The PDK used here is ASAP7 with modified .lib files: the timing, capacitance and power values were changed, while the .lef, .gds and wire RC files are unchanged. All results below are for the modified .lib, and differ from what the original PDK gives.

File: src/rtl/uart_pkg.sv
// Shared UART definitions: FSM state encoding, default bit period and line levels.
// The state encoding stays 3 bits wide whether or not UART_TX_PARITY_EN is defined.
package uart_pkg;

   typedef enum logic [2:0] {
      IDLE   = 3'd0,
      START  = 3'd1,
      DATA   = 3'd2,
      STOP   = 3'd3,
      PARITY = 3'd4
   } tx_state_t;

   // 10 MHz clock / 19200 baud
   localparam int CLKS_PER_BIT_DEF = 521;

   localparam logic LINE_IDLE = 1'b1;
   localparam logic START_BIT = 1'b0;
   localparam logic STOP_BIT  = 1'b1;

endpackage

File: src/rtl/uart_baud_tick.sv
// Bit-period counter: counts 0..CLKS_PER_BIT-1 and wraps to 0.
// 'tick' is high on the last cycle of each bit. 'clr' holds the count at 0.
// The receiver can reuse this block.
module uart_baud_tick #(
   parameter int CLKS_PER_BIT = 521
) (
   input  logic clk,
   input  logic rst_n,
   input  logic clr,
   output logic tick
);

   localparam int CNT_W = (CLKS_PER_BIT > 2) ? $clog2(CLKS_PER_BIT) : 1;
   localparam logic [CNT_W-1:0] LAST = CNT_W'(CLKS_PER_BIT - 1);

   generate
      if (CLKS_PER_BIT < 2) begin : g_bad_cpb
         $error("uart_baud_tick: CLKS_PER_BIT must be >= 2");
      end
   endgenerate

   logic [CNT_W-1:0] cnt_q;

   assign tick = (cnt_q == LAST);

   // Free-running bit-period counter; it wraps at each bit boundary.
   always_ff @(posedge clk or negedge rst_n) begin
      if (!rst_n)      cnt_q <= '0;
      else if (clr)    cnt_q <= '0;
      else if (tick)   cnt_q <= '0;
      else             cnt_q <= cnt_q + 1'b1;
   end

endmodule

File: src/rtl/uart_tx.sv
// UART transmitter. The default frame is 8N1: a start bit, 8 data bits sent LSB
// first, then a stop bit.
// Defining UART_TX_PARITY_EN adds an even-parity bit between the data and stop bits.
// tx_out is a register. Its next value is decoded from the next state, so the
// start bit appears on the cycle after the handshake edge.
module uart_tx
   import uart_pkg::*;
#(
   parameter int CLKS_PER_BIT = CLKS_PER_BIT_DEF
) (
   input  logic       tx_clk,
   input  logic       tx_rst_n,
   input  logic [7:0] tx_data,
   input  logic       tx_valid,
   output logic       tx_ready,
   output logic       tx_out,
   output logic       tx_busy,
   output logic       tx_done
);

`ifdef UART_TX_PARITY_EN
   localparam int IDX_W = 4;
`else
   localparam int IDX_W = 3;
`endif

   tx_state_t        state_q, state_d;
   logic [IDX_W-1:0] idx_q, idx_d;
   logic [7:0]       shift_q, shift_d;
   logic             out_d;
   logic             bit_clr;
   logic             tick;

   // The bit counter is held at 0 while idle, so every frame starts on a fresh period.
   assign bit_clr = (state_q == IDLE);

   uart_baud_tick #(.CLKS_PER_BIT(CLKS_PER_BIT)) u_baud (
      .clk   (tx_clk),
      .rst_n (tx_rst_n),
      .clr   (bit_clr),
      .tick  (tick)
   );

   assign tx_ready = (state_q == IDLE);
   assign tx_busy  = (state_q != IDLE);
   assign tx_done  = (state_q == STOP) && tick;

   // State, index, shift register and line register.
   always_ff @(posedge tx_clk or negedge tx_rst_n) begin
      if (!tx_rst_n) begin
         state_q <= IDLE;
         idx_q   <= '0;
         shift_q <= '0;
         tx_out  <= LINE_IDLE;
      end else begin
         state_q <= state_d;
         idx_q   <= idx_d;
         shift_q <= shift_d;
         tx_out  <= out_d;
      end
   end

   // Next-state logic, plus the line level for the next state.
   always_comb begin
      state_d = state_q;
      idx_d   = idx_q;
      shift_d = shift_q;
      case (state_q)
         IDLE:   if (tx_valid) begin
                    shift_d = tx_data;
                    state_d = START;
                 end
         START:  if (tick) begin
                    state_d = DATA;
                    idx_d   = '0;
                 end
         DATA:   if (tick) begin
                    if (idx_q == IDX_W'(7)) begin
`ifdef UART_TX_PARITY_EN
                       state_d = PARITY;
`else
                       state_d = STOP;
`endif
                    end else begin
                       idx_d = idx_q + 1'b1;
                    end
                 end
         PARITY: if (tick) state_d = STOP;
         STOP:   if (tick) state_d = IDLE;
         default: state_d = IDLE;
      endcase

      case (state_d)
         START:   out_d = START_BIT;
         DATA:    out_d = shift_d[idx_d[2:0]];
         PARITY:  out_d = ^shift_d;
         STOP:    out_d = STOP_BIT;
         default: out_d = LINE_IDLE;
      endcase
   end

endmodule

File: config.mk
export PLATFORM = asap7
export DESIGN_NAME = uart_tx
export DESIGN_NICKNAME = d
export VERILOG_FILES = /design/src/rtl/uart_pkg.sv /design/src/rtl/uart_baud_tick.sv /design/src/rtl/uart_tx.sv
export SDC_FILE = /design/constraint.sdc
export NUM_CORES = 1
export LEC_CHECK = 0
export BC_NLDM_LIB_FILES = /design/modified/asap7sc7p5t_AO_RVT_FF_nldm_211120.lib /design/modified/asap7sc7p5t_INVBUF_RVT_FF_nldm_220122.lib /design/modified/asap7sc7p5t_OA_RVT_FF_nldm_211120.lib /design/modified/asap7sc7p5t_SIMPLE_RVT_FF_nldm_211120.lib /design/modified/asap7sc7p5t_SEQ_RVT_FF_nldm_220123.lib
export BUFFER_PORTS_ARGS = -buffer_cell BUFx3_ASAP7_75t_R
export CAP_MARGIN = 20
export CORE_ASPECT_RATIO = 0.75
export CORE_MARGIN = 2
export CORE_UTILIZATION = 45
export CORNER = BC
export DETAILED_ROUTE_END_ITERATION = 6
export PLACE_DENSITY = 0.67
export SETUP_SLACK_MARGIN = 2.0
export SKIP_CTS_REPAIR_TIMING = 1
export SLEW_MARGIN = 20
export SYNTH_ARGS = -nofsm -noshare
export SYNTH_HDL_FRONTEND = slang
export SYNTH_SLANG_ARGS = --single-unit
export TNS_END_PERCENT = 10
File: constraint.sdc
# times in ps, capacitances in fF
create_clock -name tx_clk -period 260 [get_ports tx_clk]
set_input_delay 13 -clock tx_clk [delete_from_list [all_inputs] [get_ports tx_clk]]
set_output_delay 13 -clock tx_clk [all_outputs]
set_load 5 [all_outputs]
File: asap7_excerpts/config.mk
# Excerpt of asap7/config.mk
# The design's config.mk overrides what is set with ?=.
export DONT_USE_CELLS          = *x1p*_ASAP7* *xp*_ASAP7*
export DONT_USE_CELLS          += SDF* ICG*
export MIN_ROUTING_LAYER       ?= M2
export MIN_CLK_ROUTING_LAYER   ?= M4
export MAX_ROUTING_LAYER       ?= M7
File: asap7_excerpts/tech.lef
# Excerpt of asap7/lef/asap7_tech_1x_201209.lef
LAYER M1
  TYPE ROUTING ;
  DIRECTION VERTICAL ;
  PITCH 0.036 ;
  WIDTH 0.018 ;
END M1
LAYER M2
  TYPE ROUTING ;
  DIRECTION HORIZONTAL ;
  WIDTH 0.018 ;
  PITCH 0.045 0.036 ;
END M2
LAYER M3
  TYPE ROUTING ;
  DIRECTION VERTICAL ;
  PITCH 0.036 ;
  WIDTH 0.018 ;
END M3
LAYER M4
  TYPE ROUTING ;
  DIRECTION HORIZONTAL ;
  PITCH 0.048 ;
  WIDTH 0.024 ;
END M4
LAYER M5
  TYPE ROUTING ;
  DIRECTION VERTICAL ;
  PITCH 0.048 ;
  WIDTH 0.024 ;
END M5
LAYER M6
  TYPE ROUTING ;
  DIRECTION HORIZONTAL ;
  PITCH 0.064 ;
  WIDTH 0.032 ;
END M6
LAYER M7
  TYPE ROUTING ;
  DIRECTION VERTICAL ;
  PITCH 0.064 ;
  WIDTH 0.032 ;
  TYPE ROUTING ;
  DIRECTION VERTICAL ;
END M7
# Excerpt of asap7/lef/asap7sc7p5t_28_R_1x_220121a.lef
SITE asap7sc7p5t
  CLASS CORE ;
  SIZE 0.054 BY 0.270 ;
END asap7sc7p5t
File: asap7_excerpts/setRC.tcl
# Excerpt of asap7/setRC.tcl
# Resistance in kohm and capacitance in fF, per um of wire. Final timing uses extracted values instead.
set_layer_rc -layer M2 -resistance 4.62311E-02 -capacitance 1.84542E-01
set_layer_rc -layer M3 -resistance 3.63251E-02 -capacitance 1.53955E-01
set_layer_rc -layer M4 -resistance 2.03083E-02 -capacitance 1.89434E-01
set_layer_rc -layer M5 -resistance 1.93005E-02 -capacitance 1.71593E-01
set_layer_rc -layer M6 -resistance 1.18619E-02 -capacitance 1.76146E-01
set_layer_rc -layer M7 -resistance 1.25311E-02 -capacitance 1.47030E-01
set_wire_rc -signal -resistance 3.23151E-02 -capacitance 1.73323E-01
set_wire_rc -clock -resistance 5.13971E-02 -capacitance 1.44549E-01
File: asap7_excerpts/modified/cells.lib
/* modified .lib: these are not the original PDK's values */
/* Excerpt of the modified library that the flow read. It holds, for a selection of cell families,
   the type with the most instances after synthesis (run 1). Some cells of the worst setup path
   after layout (run 1) are included. Some of that path's arcs have their delay table, with only the
   index points near the path's slews and loads. Of an arc's conditions, only those that set its
   delay on the path are kept. The other tables are samples, cut to their first index points. Units
   and nominal conditions, the same in each file, are given once. Other cells, attributes and tables
   are omitted. */
/* /design/modified/asap7sc7p5t_AO_RVT_FF_nldm_211120.lib (modified) */
library (asap7sc7p5t_AO_RVT_FF_nldm_211120) {
  delay_model : table_lookup;
  capacitive_load_unit (1,ff);
  leakage_power_unit : "1pW";
  time_unit : "1ps";
  voltage_unit : "1V";
  nom_voltage : 0.77;
  lu_table_template (delay_template_7x7_x1) {
    variable_1 : input_net_transition;
    variable_2 : total_output_net_capacitance;
  }
  cell (AO32x1_ASAP7_75t_R) {
    area : 0.11664;
    leakage_power () {
      value : 69.7024;
    }
    pin (Y) {
      direction : output;
      function : "(A1 * A2 * A3) + (B1 * B2)";
      max_capacitance : 46.08;
      timing () {
        related_pin : "A2";
        timing_sense : positive_unate;
        timing_type : combinational;
        when : "(A1 * A3 * B1 * !B2)";
        cell_fall (delay_template_7x7_x1) {
          index_1 ("10, 20");
          index_2 ("0.72, 1.44, 2.88");
          values ( \
            "19.8989, 22.1703, 25.9735", \
            "22.0349, 24.2996, 28.0761" \
          );
        }
      }
    }
    pin (A1) {
      direction : input;
      capacitance : 0.511458;
    }
    pin (A2) {
      direction : input;
      capacitance : 0.432158;
    }
    pin (A3) {
      direction : input;
      capacitance : 0.476052;
    }
    pin (B1) {
      direction : input;
      capacitance : 0.447036;
    }
    pin (B2) {
      direction : input;
      capacitance : 0.407642;
    }
  }
}
/* /design/modified/asap7sc7p5t_INVBUF_RVT_FF_nldm_220122.lib (modified) */
library (asap7sc7p5t_INVBUF_RVT_FF_nldm_211120) {
  lu_table_template (delay_template_7x7_x1) {
    variable_1 : input_net_transition;
    variable_2 : total_output_net_capacitance;
  }
  cell (BUFx2_ASAP7_75t_R) {
    area : 0.0729;
    leakage_power () {
      value : 72.1922;
    }
    pin (Y) {
      direction : output;
      function : "A";
      max_capacitance : 92.16;
      timing () {
        related_pin : "A";
        timing_sense : positive_unate;
        timing_type : combinational;
        cell_rise (delay_template_7x7_x1) {
          index_1 ("5, 10, 20");
          index_2 ("1.44, 2.88");
          values ( \
            "12.063, 14.2371", \
            "13.5125, 15.681", \
            "16.0812, 18.2362" \
          );
        }
      }
    }
    pin (A) {
      direction : input;
      capacitance : 0.403929;
    }
  }
  cell (INVx1_ASAP7_75t_R) {
    area : 0.04374;
    leakage_power () {
      value : 21.8529;
    }
    pin (Y) {
      direction : output;
      function : "!A";
      max_capacitance : 46.08;
      timing () {
        related_pin : "A";
        timing_sense : negative_unate;
        timing_type : combinational;
        cell_rise (delay_template_7x7_x1) {
          index_1 ("5, 10");
          index_2 ("0.72, 1.44, 2.88");
          values ( \
            "5.09658, 7.03448, 10.8292", \
            "6.54694, 8.68469, 12.4623" \
          );
        }
      }
    }
    pin (A) {
      direction : input;
      capacitance : 0.546973;
    }
  }
}
/* /design/modified/asap7sc7p5t_OA_RVT_FF_nldm_211120.lib (modified) */
library (asap7sc7p5t_OA_RVT_FF_nldm_211120) {
  lu_table_template (delay_template_7x7_x1) {
    variable_1 : input_net_transition;
    variable_2 : total_output_net_capacitance;
  }
  cell (OA211x2_ASAP7_75t_R) {
    area : 0.11664;
    pin (Y) {
      direction : output;
      function : "(A1 * B * C) + (A2 * B * C)";
      max_capacitance : 92.16;
      timing () {
        related_pin : "C";
        timing_sense : positive_unate;
        timing_type : combinational;
        when : "(A1 * A2 * B)";
        cell_fall (delay_template_7x7_x1) {
          index_1 ("5, 10");
          index_2 ("1.44, 2.88");
          values ( \
            "27.958, 30.9495", \
            "29.5307, 32.5359" \
          );
        }
      }
    }
    pin (A1) {
      direction : input;
      capacitance : 0.346346;
    }
    pin (A2) {
      direction : input;
      capacitance : 0.365068;
    }
    pin (B) {
      direction : input;
      capacitance : 0.279691;
    }
    pin (C) {
      direction : input;
      capacitance : 0.286247;
    }
  }
  cell (OA21x2_ASAP7_75t_R) {
    area : 0.10206;
    leakage_power () {
      value : 92.3465;
    }
    pin (Y) {
      direction : output;
      function : "(A1 * B) + (A2 * B)";
      max_capacitance : 92.16;
    }
    pin (A1) {
      direction : input;
      capacitance : 0.395748;
    }
    pin (A2) {
      direction : input;
      capacitance : 0.415034;
    }
    pin (B) {
      direction : input;
      capacitance : 0.407245;
    }
  }
}
/* /design/modified/asap7sc7p5t_SIMPLE_RVT_FF_nldm_211120.lib (modified) */
library (asap7sc7p5t_SIMPLE_RVT_FF_nldm_250407) {
  lu_table_template (delay_template_7x7) {
    variable_1 : input_net_transition;
    variable_2 : total_output_net_capacitance;
  }
  power_lut_template (power_template_7x7) {
    variable_1 : input_transition_time;
    variable_2 : total_output_net_capacitance;
  }
  cell (AND3x1_ASAP7_75t_R) {
    area : 0.08748;
    cell_leakage_power : 45.7824;
    leakage_power () {
      value : 45.7824;
    }
    pin (Y) {
      direction : output;
      function : "(A * B * C)";
      max_capacitance : 46.08;
      timing () {
        related_pin : "A";
        timing_sense : positive_unate;
        timing_type : combinational;
        cell_rise (delay_template_7x7) {
          index_1 ("20, 40");
          index_2 ("1.44, 2.88, 5.76");
          values ( \
            "20.8801, 25.0251, 32.4669", \
            "24.0786, 28.3305, 35.9229" \
          );
        }
      }
    }
    pin (A) {
      direction : input;
      capacitance : 0.529191;
    }
    pin (B) {
      direction : input;
      capacitance : 0.496082;
    }
    pin (C) {
      direction : input;
      capacitance : 0.522788;
    }
  }
  cell (NAND2x1_ASAP7_75t_R) {
    area : 0.08748;
    cell_leakage_power : 49.6555;
    leakage_power () {
      value : 49.6555;
    }
    pin (Y) {
      direction : output;
      function : "(!A) + (!B)";
      max_capacitance : 46.08;
      internal_power () {
        related_pin : "B";
        rise_power (power_template_7x7) {
          index_1 ("5, 10, 20");
          index_2 ("0.72, 1.44, 2.88");
          values ( \
            "0.269352, 0.294488, 0.317488", \
            "0.245665, 0.267473, 0.29284", \
            "0.237291, 0.250337, 0.267841" \
          );
        }
      }
    }
    pin (A) {
      direction : input;
      capacitance : 0.820025;
    }
    pin (B) {
      direction : input;
      capacitance : 0.821218;
    }
  }
  cell (NAND2x2_ASAP7_75t_R) {
    area : 0.1458;
    pin (Y) {
      direction : output;
      function : "(!A) + (!B)";
      max_capacitance : 92.16;
      timing () {
        related_pin : "B";
        timing_sense : negative_unate;
        timing_type : combinational;
        cell_fall (delay_template_7x7) {
          index_1 ("10, 20, 40");
          index_2 ("11.52, 23.04");
          values ( \
            "16.2563, 27.3687", \
            "19.1694, 30.3086", \
            "24.2801, 36.1777" \
          );
        }
      }
    }
    pin (A) {
      direction : input;
      capacitance : 1.59531;
    }
    pin (B) {
      direction : input;
      capacitance : 1.68854;
    }
  }
  cell (NOR2x1_ASAP7_75t_R) {
    area : 0.08748;
    cell_leakage_power : 52.7538;
    leakage_power () {
      value : 52.7538;
    }
    pin (Y) {
      direction : output;
      function : "(!A * !B)";
      max_capacitance : 46.08;
      timing () {
        related_pin : "A";
        timing_sense : negative_unate;
        timing_type : combinational;
        cell_rise (delay_template_7x7) {
          index_1 ("5, 10, 20");
          index_2 ("0.72, 1.44, 2.88");
          values ( \
            "5.01103, 6.40619, 9.13493", \
            "5.91112, 7.35081, 10.0932", \
            "7.07073, 8.78723, 11.8345" \
          );
        }
      }
    }
    pin (A) {
      direction : input;
      capacitance : 0.882446;
    }
    pin (B) {
      direction : input;
      capacitance : 0.894394;
    }
  }
  cell (OR3x1_ASAP7_75t_R) {
    area : 0.08748;
    cell_leakage_power : 50.2366;
    leakage_power () {
      value : 50.2366;
    }
    pin (Y) {
      direction : output;
      function : "(A) + (B) + (C)";
      max_capacitance : 46.08;
      timing () {
        related_pin : "A";
        timing_sense : positive_unate;
        timing_type : combinational;
        cell_rise (delay_template_7x7) {
          index_1 ("5, 10, 20");
          index_2 ("0.72, 1.44");
          values ( \
            "6.19103, 7.48098", \
            "7.06316, 8.35475", \
            "8.25443, 9.56462" \
          );
        }
      }
    }
    pin (A) {
      direction : input;
      capacitance : 0.503345;
    }
    pin (B) {
      direction : input;
      capacitance : 0.472154;
    }
    pin (C) {
      direction : input;
      capacitance : 0.497626;
    }
  }
  cell (TIEHIx1_ASAP7_75t_R) {
    area : 0.04374;
    cell_leakage_power : 0.579447;
    leakage_power () {
      value : 0.579447;
    }
    pin (H) {
      direction : output;
      function : "1";
    }
  }
  cell (XNOR2x2_ASAP7_75t_R) {
    area : 0.16038;
    cell_leakage_power : 160.54;
    leakage_power () {
      value : 160.54;
    }
    pin (Y) {
      direction : output;
      function : "(A * B) + (!A * !B)";
      max_capacitance : 92.16;
      timing () {
        related_pin : "A";
        timing_sense : non_unate;
        timing_type : combinational;
        cell_rise (delay_template_7x7) {
          index_1 ("5, 10, 20");
          index_2 ("1.44, 2.88");
          values ( \
            "20.1132, 22.3126", \
            "21.234, 23.4386", \
            "23.1955, 25.3973" \
          );
        }
      }
      internal_power () {
        related_pin : "B";
        rise_power (power_template_7x7) {
          index_1 ("5, 10");
          index_2 ("1.44, 2.88");
          values ( \
            "1.29407, 1.31449", \
            "1.28171, 1.30091" \
          );
        }
      }
    }
    pin (A) {
      direction : input;
      capacitance : 1.04977;
    }
    pin (B) {
      direction : input;
      capacitance : 0.98391;
    }
  }
}
/* /design/modified/asap7sc7p5t_SEQ_RVT_FF_nldm_220123.lib (modified) */
library (asap7sc7p5t_SEQ_RVT_FF_nldm_220123) {
  lu_table_template (delay_template_7x7) {
    variable_1 : input_net_transition;
    variable_2 : total_output_net_capacitance;
  }
  power_lut_template (passive_power_template_7x1) {
    variable_1 : input_transition_time;
  }
  cell (DFFASRHQNx1_ASAP7_75t_R) {
    area : 0.37908;
    leakage_power () {
      value : 122.029;
    }
    pin (QN) {
      direction : output;
      function : "IQN";
      max_capacitance : 46.08;
      timing () {
        related_pin : "CLK";
        timing_sense : non_unate;
        timing_type : rising_edge;
        cell_rise (delay_template_7x7) {
          index_1 ("10, 20, 40, 80");
          index_2 ("5.76, 11.52");
          values ( \
            "39.1064, 50.3264", \
            "40.9497, 52.1655", \
            "43.6204, 54.8317", \
            "47.116, 58.3333" \
          );
        }
      }
    }
    pin (CLK) {
      direction : input;
      capacitance : 0.382396;
      internal_power () {
        when : "(!D * !RESETN * !SETN * !QN)";
        rise_power (passive_power_template_7x1) {
          index_1 ("5, 10");
          values ( \
            "0.391365, 0.385702" \
          );
        }
      }
    }
    pin (D) {
      direction : input;
      capacitance : 0.473806;
    }
    pin (RESETN) {
      direction : input;
      capacitance : 0.610211;
    }
    pin (SETN) {
      direction : input;
      capacitance : 0.88499;
    }
    ff (IQN,IQNN) {
      clear : "!SETN";
      clocked_on : "CLK";
      next_state : "!D";
      preset : "!RESETN";
    }
  }
}
# results with the modified .lib
Yosys cells after proc, flatten, opt, wreduce, memory -nomap -nowiden:

Cells that the tools add are included.

* flip-flop bits (word level): 25
* word-level logic and storage cells: 39

* add/sub/neg operators: 2
* $lt $le $gt $ge: 1
* equality and inequality tests: 9
* mux-type cells: 18
* reductions and logical operators: 4

Operator list (count)
* $mux 3: 9
* $mux 10: 2
* $mux 8: 2
* $pmux 3 s5: 1
* $add 10x1->10 const B: 1
* $eq 10x10->1 const B: 1
* $eq 3x2->1 const B: 3
* $eq 3x3->1 const B: 3
* $reduce_xor 8->1: 1
* $eq 3x1->1 const B: 2
* $pmux 3 s2: 1
* $lt 3x4->1 const B: 1
* $add 3x1->3 const B: 1
* $bmux 1 s3: 1
* $logic_not 3->1: 1
* $pmux 1 s3: 1
* $reduce_bool 3->1: 1
* $logic_and 1x1->1: 1
* $mux 1: 1

Longest topological paths before layout:

Gate-level depths: netlist (run 1).

* depth after elaboration: 7
* gate-level depth with buffers: 11

By module:

Synthesis (run 1) repeated with hierarchy kept, for this count alone.

* cells, all modules: 176
* area total of the unflattened synthesis: 24.378 um2

By module, submodules not included
* uart_tx: times used 1, cells each 132, area an instance 17.132 um2
* uart_baud_tick: times used 1, cells each 44, area an instance 7.246 um2

Least setup slack after synthesis (run 1):

OpenSTA, ideal clock, no wires.

* kind: reg2reg
* start: register state_q[1]
* end: register tx_out
* library setup time: 3.7 ps
* arrival: 191.6 ps
* data required time: 256.3 ps
* path slack: 64.8 ps
* stages on the path, launching flop included: 11
* buffers on the path: 4
* cells stage by stage: DFFASRHQNx1 -> BUFx6f -> AND3x1 -> BUFx6f -> NAND2x2 -> BUFx6f -> OA21x2 -> BUFx6f -> OA211x2 -> OA33x2 -> AO32x1

* cells in the longest elaborated chain, start to end: 5
* elaborated cells on any way between the ends: 21

Ends and longest elaborated chain
* start: declaration: RTL line uart_tx.sv:27 `tx_state_t state_q, state_d;`
* start signal: assignment: RTL line uart_tx.sv:56 `state_q <= state_d;`
* $logic_not 3->1 *
* net tx_ready: RTL line uart_tx.sv:15 `output logic tx_ready,`
* $mux 8 *: RTL line uart_tx.sv:68 `case (state_q)`
* net shift_d[6]: RTL line uart_tx.sv:29 `logic [7:0] shift_q, shift_d;`
* $bmux 1 s3: RTL line uart_tx.sv:95 `DATA: out_d = shift_d[idx_d[2:0]];`
* $mux 1 (implied by the code): RTL line uart_tx.sv:95
* $pmux 1 s3 *: RTL line uart_tx.sv:93 `case (state_d)`
* net out_d: RTL line uart_tx.sv:30 `logic out_d;`
* end signal: assignment: RTL line uart_tx.sv:59 `tx_out <= out_d;`
* end: declaration: RTL line uart_tx.sv:16 `output logic tx_out,`

The timed path passes the listed nets; every way through them passes the cells marked *. The select of a mux whose other input is x is not followed.

Worst setup path after layout (run 1):

* start: register state_q[1]
* end: register tx_out

* cells in the longest elaborated chain, start to end: 5
* elaborated cells on any way between the ends: 21

Ends and longest elaborated chain (RTL line)
* $eq 3x2->1, or another cell as far along: uart_tx.sv:68
* $pmux 3 s2, or another cell as far along: uart_tx.sv:68
* $bmux 1 s3 / $pmux 3 s5 (equally long branches): uart_tx.sv:95, uart_tx.sv:68
* $mux 1 (implied by the code), or another cell as far along: uart_tx.sv:95
* $pmux 1 s3 *: uart_tx.sv:93
* net out_d: uart_tx.sv:30

Marked as above.

Cells and area after synthesis (run 1), for the excerpt's cell types:

Cells by type
* DFFASRHQNx1: count 25, area 9.477 um2
* NAND2x1: count 22, area 1.925 um2
* INVx1: count 15, area 0.656 um2
* XNOR2x2: count 14, area 2.245 um2
* AND3x1: count 12, area 1.050 um2
* OA21x2: count 10, area 1.021 um2
* BUFx2: count 9, area 0.656 um2
* NOR2x1: count 6, area 0.525 um2
* OR3x1: count 6, area 0.525 um2
* OA211x2: count 5, area 0.583 um2
* AO32x1: count 4, area 0.467 um2
* NAND2x2: count 1, area 0.146 um2
* TIEHIx1: count 1, area 0.044 um2
* other types (15): count 42, area 4.768 um2
* all cells: count 172, area 24.086 um2

Slew, load and delay along the final worst setup path (run 1):

With extracted wires. A load is pins plus wire; the timer also models wire resistance, so a delay can differ from the table's value at that load.

* kind: reg2reg
* clock arrival at the launching flip-flop: 31.6 ps

Arc by arc
* DFFASRHQNx1: timing arc CLK -> QN, transitions rise -> rise, wire delay to the input 0.0 ps, slew at the input 24.5 ps, fanout 8, output load 6.01 fF, arc delay 41.9 ps
* AND3x1: timing arc A -> Y, transitions rise -> rise, wire delay to the input 0.5 ps, slew at the input 31.4 ps, fanout 5, output load 4.92 fF, arc delay 31.9 ps
* NAND2x2: timing arc B -> Y, transitions rise -> fall, wire delay to the input 0.6 ps, slew at the input 32.4 ps, fanout 20, output load 15.22 fF, arc delay 24.1 ps
* OA21x2: timing arc A2 -> Y, transitions fall -> fall, wire delay to the input 4.6 ps, slew at the input 44.4 ps, fanout 2, output load 1.32 fF, arc delay 27.3 ps
* OA211x2: timing arc C -> Y, transitions fall -> fall, wire delay to the input 0.1 ps, slew at the input 9.1 ps, fanout 1, output load 0.43 fF, arc delay 27.2 ps
* OA33x2: timing arc A2 -> Y, transitions fall -> fall, wire delay to the input 0.0 ps, slew at the input 8.9 ps, fanout 1, output load 0.91 fF, arc delay 29.6 ps
* AO32x1: timing arc A2 -> Y, transitions fall -> fall, wire delay to the input 0.2 ps, slew at the input 10.7 ps, fanout 1, output load 0.57 fF, arc delay 19.6 ps

* arrival: 239.1 ps
* data required time: 291.8 ps
* path slack: 52.8 ps

# results with the modified .lib
==> flow_results.xml, run 1 <==
<?xml version="1.0" encoding="UTF-8"?>
<metrics>
  <group name="setup_path">
    <metric name="critPathLaunch" unit="">state_q[1]</metric>
    <metric name="r2r.worst_path.cells" unit="">6</metric>
    <metric name="cp_data_required_time" unit="ps">292</metric>
    <metric name="timing.critical_path.from_type" unit="">register</metric>
    <metric name="reg2reg_slack" unit="ps">53</metric>
    <metric name="worst-endpoint-arrival" unit="ps">239</metric>
    <metric name="critical_path.max_fanout" unit="">20</metric>
    <metric name="rr_startpoint" unit="">state_q[1]</metric>
    <metric name="worstSetupPathType" unit="">reg2reg</metric>
    <metric name="worstSetupEndpoint" unit="">tx_out</metric>
    <metric name="worstReg2RegEnd" unit="">tx_out</metric>
    <metric name="timing.critical_path.to_type" unit="">register</metric>
  </group>
  <group name="cts">
    <metric name="clk_pin_slew_worst_paths" unit="ps">25</metric>
    <metric name="clock_sinks" unit="">25</metric>
    <metric name="cts.root.buffer_cell" unit="">BUFx2_ASAP7_75t_R</metric>
    <metric name="tritoncts" unit="">done</metric>
    <metric name="clkLatencyLatePin" unit="ps">32</metric>
    <metric name="cts_htree_levels" unit="">1</metric>
    <metric name="numCtsBuffers" unit="">3</metric>
    <metric name="cts_buffer_depth" unit="">2</metric>
  </group>
  <group name="placed_design">
    <metric name="routabilityCongestion" unit="">0.574</metric>
    <metric name="dpl.cell_count" unit="">236</metric>
    <metric name="port_buffers" unit="">14</metric>
    <metric name="hpwl" unit="um">322</metric>
  </group>
  <group name="grt">
    <metric name="first_global_vias" unit="">1446</metric>
    <metric name="wire_length_of_the_first_global_routing_pass" unit="um">681</metric>
    <metric name="grt_max_degree" unit="">26</metric>
    <metric name="grt-ovfl-total" unit="">0</metric>
    <metric name="grt_use_total" unit="">0.0392</metric>
  </group>
  <group name="final_layout">
    <metric name="finalNonFillerCells" unit="">251</metric>
    <metric name="syn2layout_area_growth" unit="%">11.9</metric>
    <metric name="diodes" unit="">0</metric>
    <metric name="final_nets" unit="">219</metric>
    <metric name="layout-drive-gt1-share" unit="">0.362</metric>
  </group>
  <group name="sta">
    <metric name="max_slew_margin" unit="">0.834</metric>
    <metric name="rsz0062_at_grt" unit="">no</metric>
    <metric name="worstMarginPinSlew" unit="ps">53.1</metric>
    <metric name="finalSetupTns" unit="ps">0</metric>
    <metric name="maxSlewViolCount" unit="">0</metric>
    <metric name="timing_hold_violations_final" unit="">0</metric>
    <metric name="timing.final.setup_violations" unit="">0</metric>
    <metric name="fmax" unit="MHz">4830</metric>
    <metric name="min_period" unit="ps">207</metric>
    <metric name="final.setup_skew" unit="ps">2.96</metric>
    <metric name="final_min_period_over_clock_period" unit="">0.797</metric>
  </group>
  <group name="power_and_ir_drop">
    <metric name="power.share.switching" unit="">0.265</metric>
    <metric name="cell_internal_pwr" unit="mW">0.359</metric>
    <metric name="power.clock.fraction" unit="">0.135</metric>
    <metric name="comb_power_share" unit="">0.444</metric>
    <metric name="max-vdd-ir-drop" unit="V">0.00482</metric>
    <metric name="power_density" unit="mW/mm^2">18100</metric>
    <metric name="total_switching_power" unit="mW">0.129</metric>
    <metric name="power_leakage" unit="nW">11.2</metric>
    <metric name="p_seq_frac" unit="">0.421</metric>
  </group>
  <group name="drt">
    <metric name="post_drt_via_cell_ratio" unit="">6.51</metric>
    <metric name="totalWireLength" unit="um">423</metric>
    <metric name="detail_route.drc_violations" unit="">0</metric>
    <metric name="detail_route.iter0.violations" unit="">46</metric>
    <metric name="route.vias.total" unit="">1635</metric>
    <metric name="antenna_violating_nets_post_route" unit="">0</metric>
    <metric name="detailedRoute.firstPassIterationCount" unit="">3</metric>
    <metric name="wl_per_cell" unit="um">1.69</metric>
  </group>
  <group name="floorplan">
    <metric name="die_w" unit="um">12.4</metric>
    <metric name="floorplan.initialDensity" unit="">0.484</metric>
    <metric name="ioPinCount" unit="">15</metric>
    <metric name="die_ar" unit="sq um">129</metric>
    <metric name="core-area" unit="sq um">49.7</metric>
    <metric name="row_count" unit="">22</metric>
    <metric name="die_height" unit="um">10.3</metric>
  </group>
  <group name="synth">
    <metric name="syn-cell-area" unit="sq um">24.1</metric>
    <metric name="yosysWarnings" unit="">1</metric>
    <metric name="postSynthRegisterBits" unit="">25</metric>
    <metric name="avgSynthCellArea" unit="sq um">0.140</metric>
    <metric name="synthDistinctLibCells" unit="">28</metric>
    <metric name="synthesis.instances" unit="">172</metric>
    <metric name="seq_area_frac_synth" unit="">0.393</metric>
  </group>
  <group name="min_path">
    <metric name="min_path_type" unit="">in2async</metric>
  </group>
  <group name="outcome">
    <metric name="status" unit="">finished clean</metric>
  </group>
  <group name="job">
    <metric name="cap_violations" unit="">0</metric>
  </group>
</metrics>
## how the worst min path moves through the flow
stage,startpoint,endpoint,slack [ps]
finish,tx_rst_n,tx_out,2
global placement,tx_rst_n,u_baud.cnt_q[1],23
floorplan,tx_rst_n,tx_out,-5
global route,tx_rst_n,u_baud.cnt_q[5],2
detailed placement,tx_rst_n,u_baud.cnt_q[1],23
CTS,tx_rst_n,u_baud.cnt_q[1],-12
## synth_stat cells
| cell | count | share of area |
|---|---|---|
| AOI22x1_ASAP7_75t_R | 1 | 0.0061 |
| OR2x2_ASAP7_75t_R | 4 | 0.015 |
| XOR2x2_ASAP7_75t_R | 3 | 0.020 |
| DFFASRHQNx1_ASAP7_75t_R | 25 | 0.39 |
| TIEHIx1_ASAP7_75t_R | 1 | 0.0018 |
| NOR2x1_ASAP7_75t_R | 6 | 0.022 |
| AO22x1_ASAP7_75t_R | 1 | 0.0054 |
| INVx1_ASAP7_75t_R | 15 | 0.027 |
| NAND2x2_ASAP7_75t_R | 1 | 0.0061 |
| OA211x2_ASAP7_75t_R | 5 | 0.024 |
| BUFx6f_ASAP7_75t_R | 6 | 0.036 |
| AO21x1_ASAP7_75t_R | 3 | 0.011 |
| OR3x1_ASAP7_75t_R | 6 | 0.022 |
| BUFx3_ASAP7_75t_R | 3 | 0.011 |
| OAI21x1_ASAP7_75t_R | 1 | 0.0048 |
| AND4x1_ASAP7_75t_R | 5 | 0.021 |
| AO32x1_ASAP7_75t_R | 4 | 0.019 |
| OA33x2_ASAP7_75t_R | 2 | 0.012 |
| XNOR2x2_ASAP7_75t_R | 14 | 0.093 |
| NAND2x1_ASAP7_75t_R | 22 | 0.080 |
| BUFx2_ASAP7_75t_R | 9 | 0.027 |
| OR4x1_ASAP7_75t_R | 1 | 0.0042 |
| AND3x1_ASAP7_75t_R | 12 | 0.044 |
| AOI21x1_ASAP7_75t_R | 2 | 0.0097 |
| AND2x2_ASAP7_75t_R | 7 | 0.025 |
| OA21x2_ASAP7_75t_R | 10 | 0.042 |
| OR5x1_ASAP7_75t_R | 2 | 0.0097 |
| NAND3x1_ASAP7_75t_R | 1 | 0.0067 |
## cells in the final DEF, fill, tap and decap left out, types with 5 or more instances in the layout
cell type / n
NOR2x1_ASAP7_75t_R: 6
TIEHIx1_ASAP7_75t_R: 25
BUFx3_ASAP7_75t_R: 14
INVx1_ASAP7_75t_R: 15
AND3x1_ASAP7_75t_R: 12
OA211x2_ASAP7_75t_R: 5
DFFASRHQNx1_ASAP7_75t_R: 25
XNOR2x2_ASAP7_75t_R: 14
AND4x1_ASAP7_75t_R: 5
BUFx2_ASAP7_75t_R: 15
AND2x2_ASAP7_75t_R: 7
OA21x2_ASAP7_75t_R: 10
OR3x1_ASAP7_75t_R: 6
NAND2x1_ASAP7_75t_R: 22
## power by group through the flow
| stage | Combinational [mW] | Sequential, mW | Clock [mW] |
|---|---|---|---|
| global route | 0.225 | 0.208 | 0.0697 |
| global placement | 0.210 | 0.210 | 0 |
| detailed placement | 0.212 | 0.210 | 0 |
| CTS | 0.213 | 0.206 | 0.0665 |
| finish | 0.217 | 0.206 | 0.0659 |
| floorplan | 0.218 | 0.205 | 0 |
## layout make-up
| type | instances | area, sq um |
|---|---|---|
| Sequential cell | 25 | 9.48 |
| Tap cell | 44 | 1.28 |
| Fill cell | 280 | 22.8 |
| Timing Repair Buffer | 25 | 2.03 |
| Multi-Input combinational cell | 113 | 12.1 |
| Inverter | 15 | 0.656 |
| Clock buffer | 4 | 0.292 |
| Tie cell | 25 | 1.09 |
## routing by layer
| metal | GRT usage | vias to the layer above | wire [um] |
|---|---|---|---|
| M3 | 0.0667 | 85 | 187 |
| M5 | 0.0132 | 0 | 15 |
| M1 | - | 613 | - |
| M6 | 0 | 0 | 0 |
| M7 | 0 | - | 0 |
| M2 | 0.0971 | 922 | 183 |
| M4 | 0.0158 | 15 | 37 |
## through the flow
stage	utilization	cell area [sq um]	power [mW]	setup slack, ps	hold WS [ps]
2_1_floorplan	-	25.1	0.423	64.8	-4.54
3_3_place_gp	0.520	25.9	0.420	61.3	22.7
3_5_place_dp	0.520	25.9	0.422	56.9	22.9
4_1_cts	0.526	26.1	0.485	56.0	-11.9
5_1_grt	0.542	26.9	0.503	48.5	1.97
6_report	0.542	26.9	0.488	52.8	1.91
## sequential cells by signal, summed over array words and instances (netlist names)
register,cells
u_baud.cnt_q,10
tx_out,1
idx_q,3
shift_q,8
state_q,3
## cell families (layout without fill, tap and decap cells)
| family | after synthesis | after routing | synth area share |
|---|---|---|---|
| simple gates | 67 | 67 | 0.255 |
| flops | 25 | 25 | 0.393 |
| xor+xnor | 17 | 17 | 0.113 |
| compound gates | 29 | 29 | 0.135 |
| buf+inv | 33 | 44 | 0.102 |
| other cells | 1 | 25 | 0.00182 |
## critical path, stage by stage (launching register included)
cell,delay [ps]
DFFASRHQNx1_ASAP7_75t_R,42
AND3x1_ASAP7_75t_R,32
NAND2x2_ASAP7_75t_R,24
OA21x2_ASAP7_75t_R,27
OA211x2_ASAP7_75t_R,27
OA33x2_ASAP7_75t_R,30
AO32x1_ASAP7_75t_R,20
Note: power is estimated with default switching activity, not from simulation.
==> run 2, diff against run 1 <==
- PLACE_DENSITY: 0.67 -> 0.69
- clock period: 260 -> 180 ps (I/O delays scaled with it)
# results with the modified .lib
==> run 2 against run 1 <==
Compared with the run above:
- highest routed layer unchanged
- global-route usage increased by 0.19 points
- flip-flop and latch count unchanged
- final cell count up 6.0%
- largest power group unchanged
- die area stayed put
- clock-buffer cell count did not move
- the run now ends with setup timing unresolved
- worst hold slack better by 2.6 ps
- critical endpoint unchanged
- sequential share of layout area down 1.7 points
- clock power rose by 45%
==> flow_results.xml, run 2 (synthesis gave the netlist of run 1 again) <==
<?xml version="1.0" encoding="UTF-8"?>
<metrics>
  <group name="outcome">
    <metric name="status" unit="">finished, violations left</metric>
    <metric name="violations" unit="">setup timing</metric>
  </group>
  <group name="floorplan">
    <metric name="die_ar" unit="sq um">129</metric>
    <metric name="ioPinCount" unit="">15</metric>
    <metric name="floorplan.initialDensity" unit="">0.484</metric>
    <metric name="row_count" unit="">22</metric>
    <metric name="core-area" unit="sq um">49.7</metric>
    <metric name="die_w" unit="um">12.4</metric>
    <metric name="die_height" unit="um">10.3</metric>
  </group>
  <group name="cts">
    <metric name="cts.root.buffer_cell" unit="">BUFx2_ASAP7_75t_R</metric>
    <metric name="numCtsBuffers" unit="">3</metric>
    <metric name="clock_sinks" unit="">25</metric>
    <metric name="clk_pin_slew_worst_paths" unit="ps">25</metric>
    <metric name="cts_htree_levels" unit="">1</metric>
    <metric name="cts_buffer_depth" unit="">2</metric>
    <metric name="tritoncts" unit="">done</metric>
    <metric name="clkLatencyLatePin" unit="ps">32</metric>
  </group>
  <group name="power_and_ir_drop">
    <metric name="power_leakage" unit="nW">12.7</metric>
    <metric name="power_density" unit="mW/mm^2">26800</metric>
    <metric name="max-vdd-ir-drop" unit="V">0.00633</metric>
  </group>
  <group name="drt">
    <metric name="route.vias.total" unit="">1636</metric>
    <metric name="detail_route.iter0.violations" unit="">26</metric>
    <metric name="m2_length" unit="um">183</metric>
    <metric name="totalWireLength" unit="um">433</metric>
    <metric name="detail_route.drc_violations" unit="">0</metric>
    <metric name="detailroute.wirelength.m3" unit="um">202</metric>
    <metric name="wl_per_cell" unit="um">1.63</metric>
    <metric name="routed-wl-m4" unit="um">33</metric>
    <metric name="detailedRoute.firstPassIterationCount" unit="">4</metric>
    <metric name="antenna_violating_nets_post_route" unit="">0</metric>
    <metric name="post_drt_via_cell_ratio" unit="">6.15</metric>
  </group>
  <group name="setup_path">
    <metric name="worstReg2RegEnd" unit="">tx_out</metric>
    <metric name="cp_data_required_time" unit="ps">209</metric>
    <metric name="path_buf_inv" unit="">0</metric>
    <metric name="worstSetupPathDepth" unit="">7</metric>
    <metric name="cp_top_family" unit="">compound AO/OA/AOI/OAI gates</metric>
    <metric name="timing.critical_path.to_type" unit="">register</metric>
    <metric name="critPathLaunch" unit="">u_baud.cnt_q[8]</metric>
    <metric name="crit_chain" unit="">AND4x1 &gt; AND3x2 &gt; AO32x1 &gt; NAND2x1 &gt; OA211x2 &gt; OA33x2 &gt; AO32x1</metric>
    <metric name="worst-endpoint-arrival" unit="ps">211</metric>
    <metric name="critical-path-slowest-cell" unit="">DFFASRHQNx1_ASAP7_75t_R</metric>
    <metric name="worstSetupEndpoint" unit="">tx_out</metric>
    <metric name="timing.critical_path.from_type" unit="">register</metric>
    <metric name="reg2reg_slack" unit="ps">-2</metric>
    <metric name="timing.critical_path.slowest_cell_delay" unit="ps">30</metric>
    <metric name="critical_path.max_fanout" unit="">4</metric>
    <metric name="critPathMostFrequentCell" unit="">AO32x1_ASAP7_75t_R</metric>
    <metric name="rr_startpoint" unit="">u_baud.cnt_q[8]</metric>
    <metric name="r2r.worst_path.cells" unit="">7</metric>
    <metric name="worstSetupPathType" unit="">reg2reg</metric>
  </group>
  <group name="sta">
    <metric name="max_slew_margin" unit="">0.787</metric>
    <metric name="post-route-worst-setup-slack" unit="ps">-1.95</metric>
    <metric name="maxSlewViolCount" unit="">0</metric>
    <metric name="timing_hold_violations_final" unit="">0</metric>
    <metric name="final_min_period_over_clock_period" unit="">1.01</metric>
    <metric name="worstMarginPinSlew" unit="ps">68.1</metric>
    <metric name="min_period" unit="ps">182</metric>
    <metric name="rsz0062_at_grt" unit="">yes</metric>
    <metric name="timing.final.setup_violations" unit="">1</metric>
    <metric name="fmax" unit="MHz">5500</metric>
    <metric name="final.setup_skew" unit="ps">2.72</metric>
  </group>
  <group name="final_layout">
    <metric name="layout-drive-gt1-share" unit="">0.410</metric>
    <metric name="syn2layout_area_growth" unit="%">17.4</metric>
    <metric name="biggestRegsByFlops" unit="">u_baud.cnt_q: 10 flops, shift_q: 8 flops</metric>
    <metric name="mostFrequentLayoutCell" unit="">BUFx3_ASAP7_75t_R</metric>
    <metric name="registers.top_by_ff_count" unit="">u_baud.cnt_q</metric>
    <metric name="diodes" unit="">0</metric>
    <metric name="largest_register_ffs" unit="">10</metric>
    <metric name="layout.core_utilization" unit="">0.569</metric>
    <metric name="fillers" unit="">280</metric>
    <metric name="final_nets" unit="">234</metric>
    <metric name="layout_common_cells" unit="">30 x BUFx3_ASAP7_75t_R, 25 x DFFASRHQNx1_ASAP7_75t_R, 25 x TIEHIx1_ASAP7_75t_R</metric>
  </group>
  <group name="grt">
    <metric name="grt_max_degree" unit="">26</metric>
    <metric name="grt_use_total" unit="">0.0411</metric>
    <metric name="first_global_vias" unit="">1489</metric>
    <metric name="grt-ovfl-total" unit="">0</metric>
    <metric name="wire_length_of_the_first_global_routing_pass" unit="um">701</metric>
  </group>
  <group name="placed_design">
    <metric name="port_buffers" unit="">14</metric>
    <metric name="routabilityCongestion" unit="">0.569</metric>
    <metric name="hpwl" unit="um">341</metric>
    <metric name="place_worst_setup_slack" unit="ps">0.708</metric>
  </group>
  <group name="job">
    <metric name="cap_violations" unit="">0</metric>
  </group>
  <group name="min_path">
    <metric name="min_path_type" unit="">in2reg</metric>
  </group>
</metrics>
==> run 2: tightest hold or removal path, cell delays in order <==
cell and delay [ps]:
BUFx3_ASAP7_75t_R 10, AO32x1_ASAP7_75t_R 12, AO21x1_ASAP7_75t_R 15
==> run 2: worst min path at each step <==
stage | cells after the start | endpoint | slack, ps | from
after floorplan | 0 | tx_out | -9 | tx_rst_n
after global placement | 1 | u_baud.cnt_q[3] | 19 | tx_rst_n
after detailed placement | 1 | u_baud.cnt_q[3] | 18 | tx_rst_n
after CTS | 1 | u_baud.cnt_q[3] | -15 | tx_rst_n
after global routing | 3 | shift_q[5] | 4 | tx_data[5]
final | 3 | state_q[0] | 5 | tx_valid
==> run 2: layout make-up <==
cell class | instances | area, sq um | area share
Clock buffer | 4 | 0.292 | 0.0103
Inverter | 15 | 0.656 | 0.0232
Multi-Input combinational cell | 113 | 12.1 | 0.429
Sequential cell | 25 | 9.48 | 0.335
Tap cell | 44 | 1.28 | 0.0454
Tie cell | 25 | 1.09 | 0.0387
Timing Repair Buffer | 40 | 3.35 | 0.119
==> run 2: stage by stage <==
stage          total power [mW]  setup TNS, ps  hold slack [ps]  cells  area, sq um
3_3_place_gp              0.646              0             18.6    250         27.1
2_1_floorplan             0.611          -11.1            -8.54    196         25.1
5_1_grt                   0.781          -7.72             4.07    266         28.3
6_report                  0.759          -1.95             4.50    266         28.3
3_5_place_dp              0.653              0             18.0    250         27.1
4_1_cts                   0.744          -2.31            -15.4    254         27.4
==> run 2: power by group <==
group	leakage [nW]	total [mW]	internal, mW	switching [mW]
Sequential	1.78	0.285	0.257	0.0284
Clock	0.144	0.0953	0.0430	0.0523
Combinational	10.8	0.379	0.265	0.114
Total	12.7	0.759	0.564	0.195
==> run 2: routing by layer <==
| metal | up-vias | GRT usage | part of all wire |
|---|---|---|---|
| M1 | 643 | - | - |
| M2 | 908 | 0.100 | 0.42 |
| M3 | 75 | 0.0751 | 0.47 |
| M4 | 10 | 0.0158 | 0.076 |
| M5 | 0 | 0.00943 | 0.030 |
| M6 | 0 | 0 | 0 |
| M7 | - | 0 | 0 |
==> run 3, diff against run 2 <==
- CORE_MARGIN: 2 -> 0.5
- clock period: 180 -> 165 ps (I/O delays scaled with it)
# results with the modified .lib
==> run 3 against run 2 <==
Compared with the run above:
- the flow still finishes with violations (setup timing)
- maximum frequency up 2.1%
- global-route usage up 3.6 points
- non-clock buffer count up 14
- clock skew up 0.64 ps
- critical endpoint unchanged
- highest routed layer unchanged
==> flow_results.xml, run 3 (synthesis gave the netlist of run 1 again) <==
<?xml version="1.0" encoding="UTF-8"?>
<metrics>
  <group name="sta">
    <metric name="whs" unit="ps">2.62</metric>
    <metric name="max_slew_margin" unit="">0.812</metric>
    <metric name="rsz0062_at_grt" unit="">yes</metric>
    <metric name="maxSlewViolCount" unit="">0</metric>
    <metric name="fmax" unit="MHz">5610</metric>
    <metric name="timing_hold_violations_final" unit="">0</metric>
    <metric name="final_min_period_over_clock_period" unit="">1.08</metric>
    <metric name="post-route-worst-setup-slack" unit="ps">-13.2</metric>
    <metric name="min_period" unit="ps">178</metric>
    <metric name="final.setup_skew" unit="ps">3.36</metric>
    <metric name="timing.final.setup_violations" unit="">2</metric>
    <metric name="worstMarginPinSlew" unit="ps">60.3</metric>
  </group>
  <group name="final_layout">
    <metric name="registers.top_by_ff_count" unit="">u_baud.cnt_q</metric>
    <metric name="postLayoutCellArea" unit="sq um">30.1</metric>
    <metric name="final_nets" unit="">248</metric>
    <metric name="layout.core_utilization" unit="">0.580</metric>
    <metric name="layout-drive-gt1-share" unit="">0.445</metric>
    <metric name="mostFrequentLayoutCell" unit="">BUFx3_ASAP7_75t_R</metric>
    <metric name="syn2layout_area_growth" unit="%">25.1</metric>
    <metric name="finalNonFillerCells" unit="">282</metric>
    <metric name="largest_register_ffs" unit="">10</metric>
    <metric name="layout_common_cells" unit="">45 x BUFx3_ASAP7_75t_R, 25 x DFFASRHQNx1_ASAP7_75t_R, 25 x TIEHIx1_ASAP7_75t_R</metric>
    <metric name="diodes" unit="">0</metric>
    <metric name="biggestRegsByFlops" unit="">u_baud.cnt_q: 10 flops, shift_q: 8 flops</metric>
  </group>
  <group name="setup_path">
    <metric name="timing.critical_path.to_type" unit="">register</metric>
    <metric name="critical_path.max_fanout" unit="">5</metric>
    <metric name="cp_top_family" unit="">compound AO/OA/AOI/OAI gates</metric>
    <metric name="path_buf_inv" unit="">1</metric>
    <metric name="cp_data_required_time" unit="ps">197</metric>
    <metric name="timing.critical_path.from_type" unit="">register</metric>
    <metric name="crit_chain" unit="">AND4x1 &gt; BUFx3 &gt; NAND3x1 &gt; OR5x1 &gt; AO32x1 &gt; OR2x2 &gt; OA33x2 &gt; AO32x1</metric>
    <metric name="critical-path-slowest-cell" unit="">DFFASRHQNx1_ASAP7_75t_R</metric>
    <metric name="worstSetupPathType" unit="">reg2reg</metric>
    <metric name="timing.critical_path.slowest_cell_delay" unit="ps">30</metric>
    <metric name="worst-endpoint-arrival" unit="ps">210</metric>
    <metric name="critPathMostFrequentCell" unit="">AO32x1_ASAP7_75t_R</metric>
  </group>
  <group name="power_and_ir_drop">
    <metric name="power_leakage" unit="nW">14.8</metric>
    <metric name="power.clock.fraction" unit="">0.219</metric>
    <metric name="comb_power_share" unit="">0.463</metric>
    <metric name="cell_internal_pwr" unit="mW">0.750</metric>
    <metric name="power_density" unit="mW/mm^2">32100</metric>
    <metric name="power.share.switching" unit="">0.224</metric>
    <metric name="total_switching_power" unit="mW">0.217</metric>
    <metric name="power.total" unit="mW">0.967</metric>
    <metric name="max-vdd-ir-drop" unit="V">0.00969</metric>
    <metric name="p_seq_frac" unit="">0.318</metric>
  </group>
  <group name="cts">
    <metric name="cts_htree_levels" unit="">1</metric>
    <metric name="numCtsBuffers" unit="">3</metric>
    <metric name="tritoncts" unit="">done</metric>
    <metric name="clock_sinks" unit="">25</metric>
    <metric name="cts.root.buffer_cell" unit="">BUFx2_ASAP7_75t_R</metric>
    <metric name="cts_buffer_depth" unit="">2</metric>
    <metric name="clk_pin_slew_worst_paths" unit="ps">28</metric>
    <metric name="clkLatencyLatePin" unit="ps">33</metric>
  </group>
  <group name="floorplan">
    <metric name="core-area" unit="sq um">52.0</metric>
    <metric name="die_ar" unit="sq um">69.3</metric>
    <metric name="die_height" unit="um">7.34</metric>
    <metric name="ioPinCount" unit="">15</metric>
    <metric name="floorplan.initialDensity" unit="">0.463</metric>
    <metric name="row_count" unit="">23</metric>
    <metric name="die_w" unit="um">9.45</metric>
  </group>
  <group name="drt">
    <metric name="route.vias.total" unit="">1697</metric>
    <metric name="detailroute.wirelength.m3" unit="um">185</metric>
    <metric name="post_drt_via_cell_ratio" unit="">6.02</metric>
    <metric name="totalWireLength" unit="um">411</metric>
    <metric name="detail_route.drc_violations" unit="">0</metric>
    <metric name="detailedRoute.firstPassIterationCount" unit="">2</metric>
    <metric name="wl_per_cell" unit="um">1.46</metric>
    <metric name="detail_route.iter0.violations" unit="">5</metric>
    <metric name="routed-wl-m4" unit="um">37</metric>
    <metric name="antenna_violating_nets_post_route" unit="">0</metric>
    <metric name="m2_length" unit="um">182</metric>
  </group>
  <group name="grt">
    <metric name="grt-ovfl-total" unit="">0</metric>
    <metric name="grt_max_degree" unit="">26</metric>
    <metric name="wire_length_of_the_first_global_routing_pass" unit="um">664</metric>
    <metric name="grt_use_total" unit="">0.0773</metric>
    <metric name="first_global_vias" unit="">1491</metric>
  </group>
  <group name="placed_design">
    <metric name="dpl.cell_count" unit="">269</metric>
    <metric name="routabilityCongestion" unit="">0.513</metric>
    <metric name="port_buffers" unit="">14</metric>
    <metric name="hpwl" unit="um">318</metric>
    <metric name="placedInstanceArea" unit="sq um">28.6</metric>
  </group>
  <group name="job">
    <metric name="cap_violations" unit="">0</metric>
  </group>
  <group name="min_path">
    <metric name="min_path_type" unit="">in2reg</metric>
  </group>
  <group name="outcome">
    <metric name="violations" unit="">setup timing</metric>
    <metric name="status" unit="">finished, violations left</metric>
  </group>
</metrics>
[run 3: cell count changes in the layout (fill, tap and decap cells not counted), sizes merged]
| cell | change |
|---|---|
| BUF | +14 |
[run 3: power groups by stage]
stage | logic (mW) | clock network (mW) | registers (mW)
final | 0.448 | 0.212 | 0.307
after global routing | 0.463 | 0.218 | 0.310
after CTS | 0.425 | 0.214 | 0.308
after detailed placement | 0.424 | 0 | 0.315
after global placement | 0.422 | 0 | 0.314
after floorplan | 0.343 | 0 | 0.324
[run 3: layout make-up]
type | instances | area [sq um]
inverters | 15 | 0.656
flip-flops and latches | 25 | 9.48
clock buffers | 4 | 0.656
fillers | 293 | 21.9
well taps | 46 | 1.34
tie cells | 25 | 1.09
repair buffers | 54 | 4.67
multi-input cells | 113 | 12.2
[run 3: path summary, 6_finish.rpt]
path | end | slack [ps] | from | cells past startpoint
worst max-delay path | tx_out | -13 | u_baud.cnt_q[2] | 8
worst min-delay path | shift_q[1] | 3 | tx_data[1] | 3
worst max register to register | tx_out | -13 | u_baud.cnt_q[2] | 8
worst min register to register | shift_q[7] | 38 | shift_q[7] | 2
max in group asynchronous | tx_out | 135 | tx_rst_n | 3
min in group asynchronous | state_q[1] | 8 | tx_rst_n | 3
[run 3: layer usage]
metal  global-route usage  vias to the layer above  part of all wire
M1                      -                      671                 -
M2                  0.197                      929              0.44
M3                  0.146                       85              0.45
M4                 0.0233                       12             0.090
M5                 0.0112                        0             0.012
M6                      0                        0                 0
M7                      0                        -                 0
[run 3: stage by stage]
stage	TNS, ps	worst slack, ps
after CTS	-30.4	-16.6
after global routing	-36.5	-20.9
final	-24.3	-13.2
after floorplan	-26.1	-26.1
after global placement	-11.4	-11.4
after detailed placement	-13.2	-13.2
[run 3: worst min-delay path: stages]
cell and delay (ps):
BUFx2_ASAP7_75t_R 10, BUFx3_ASAP7_75t_R 11, OA21x2_ASAP7_75t_R 17
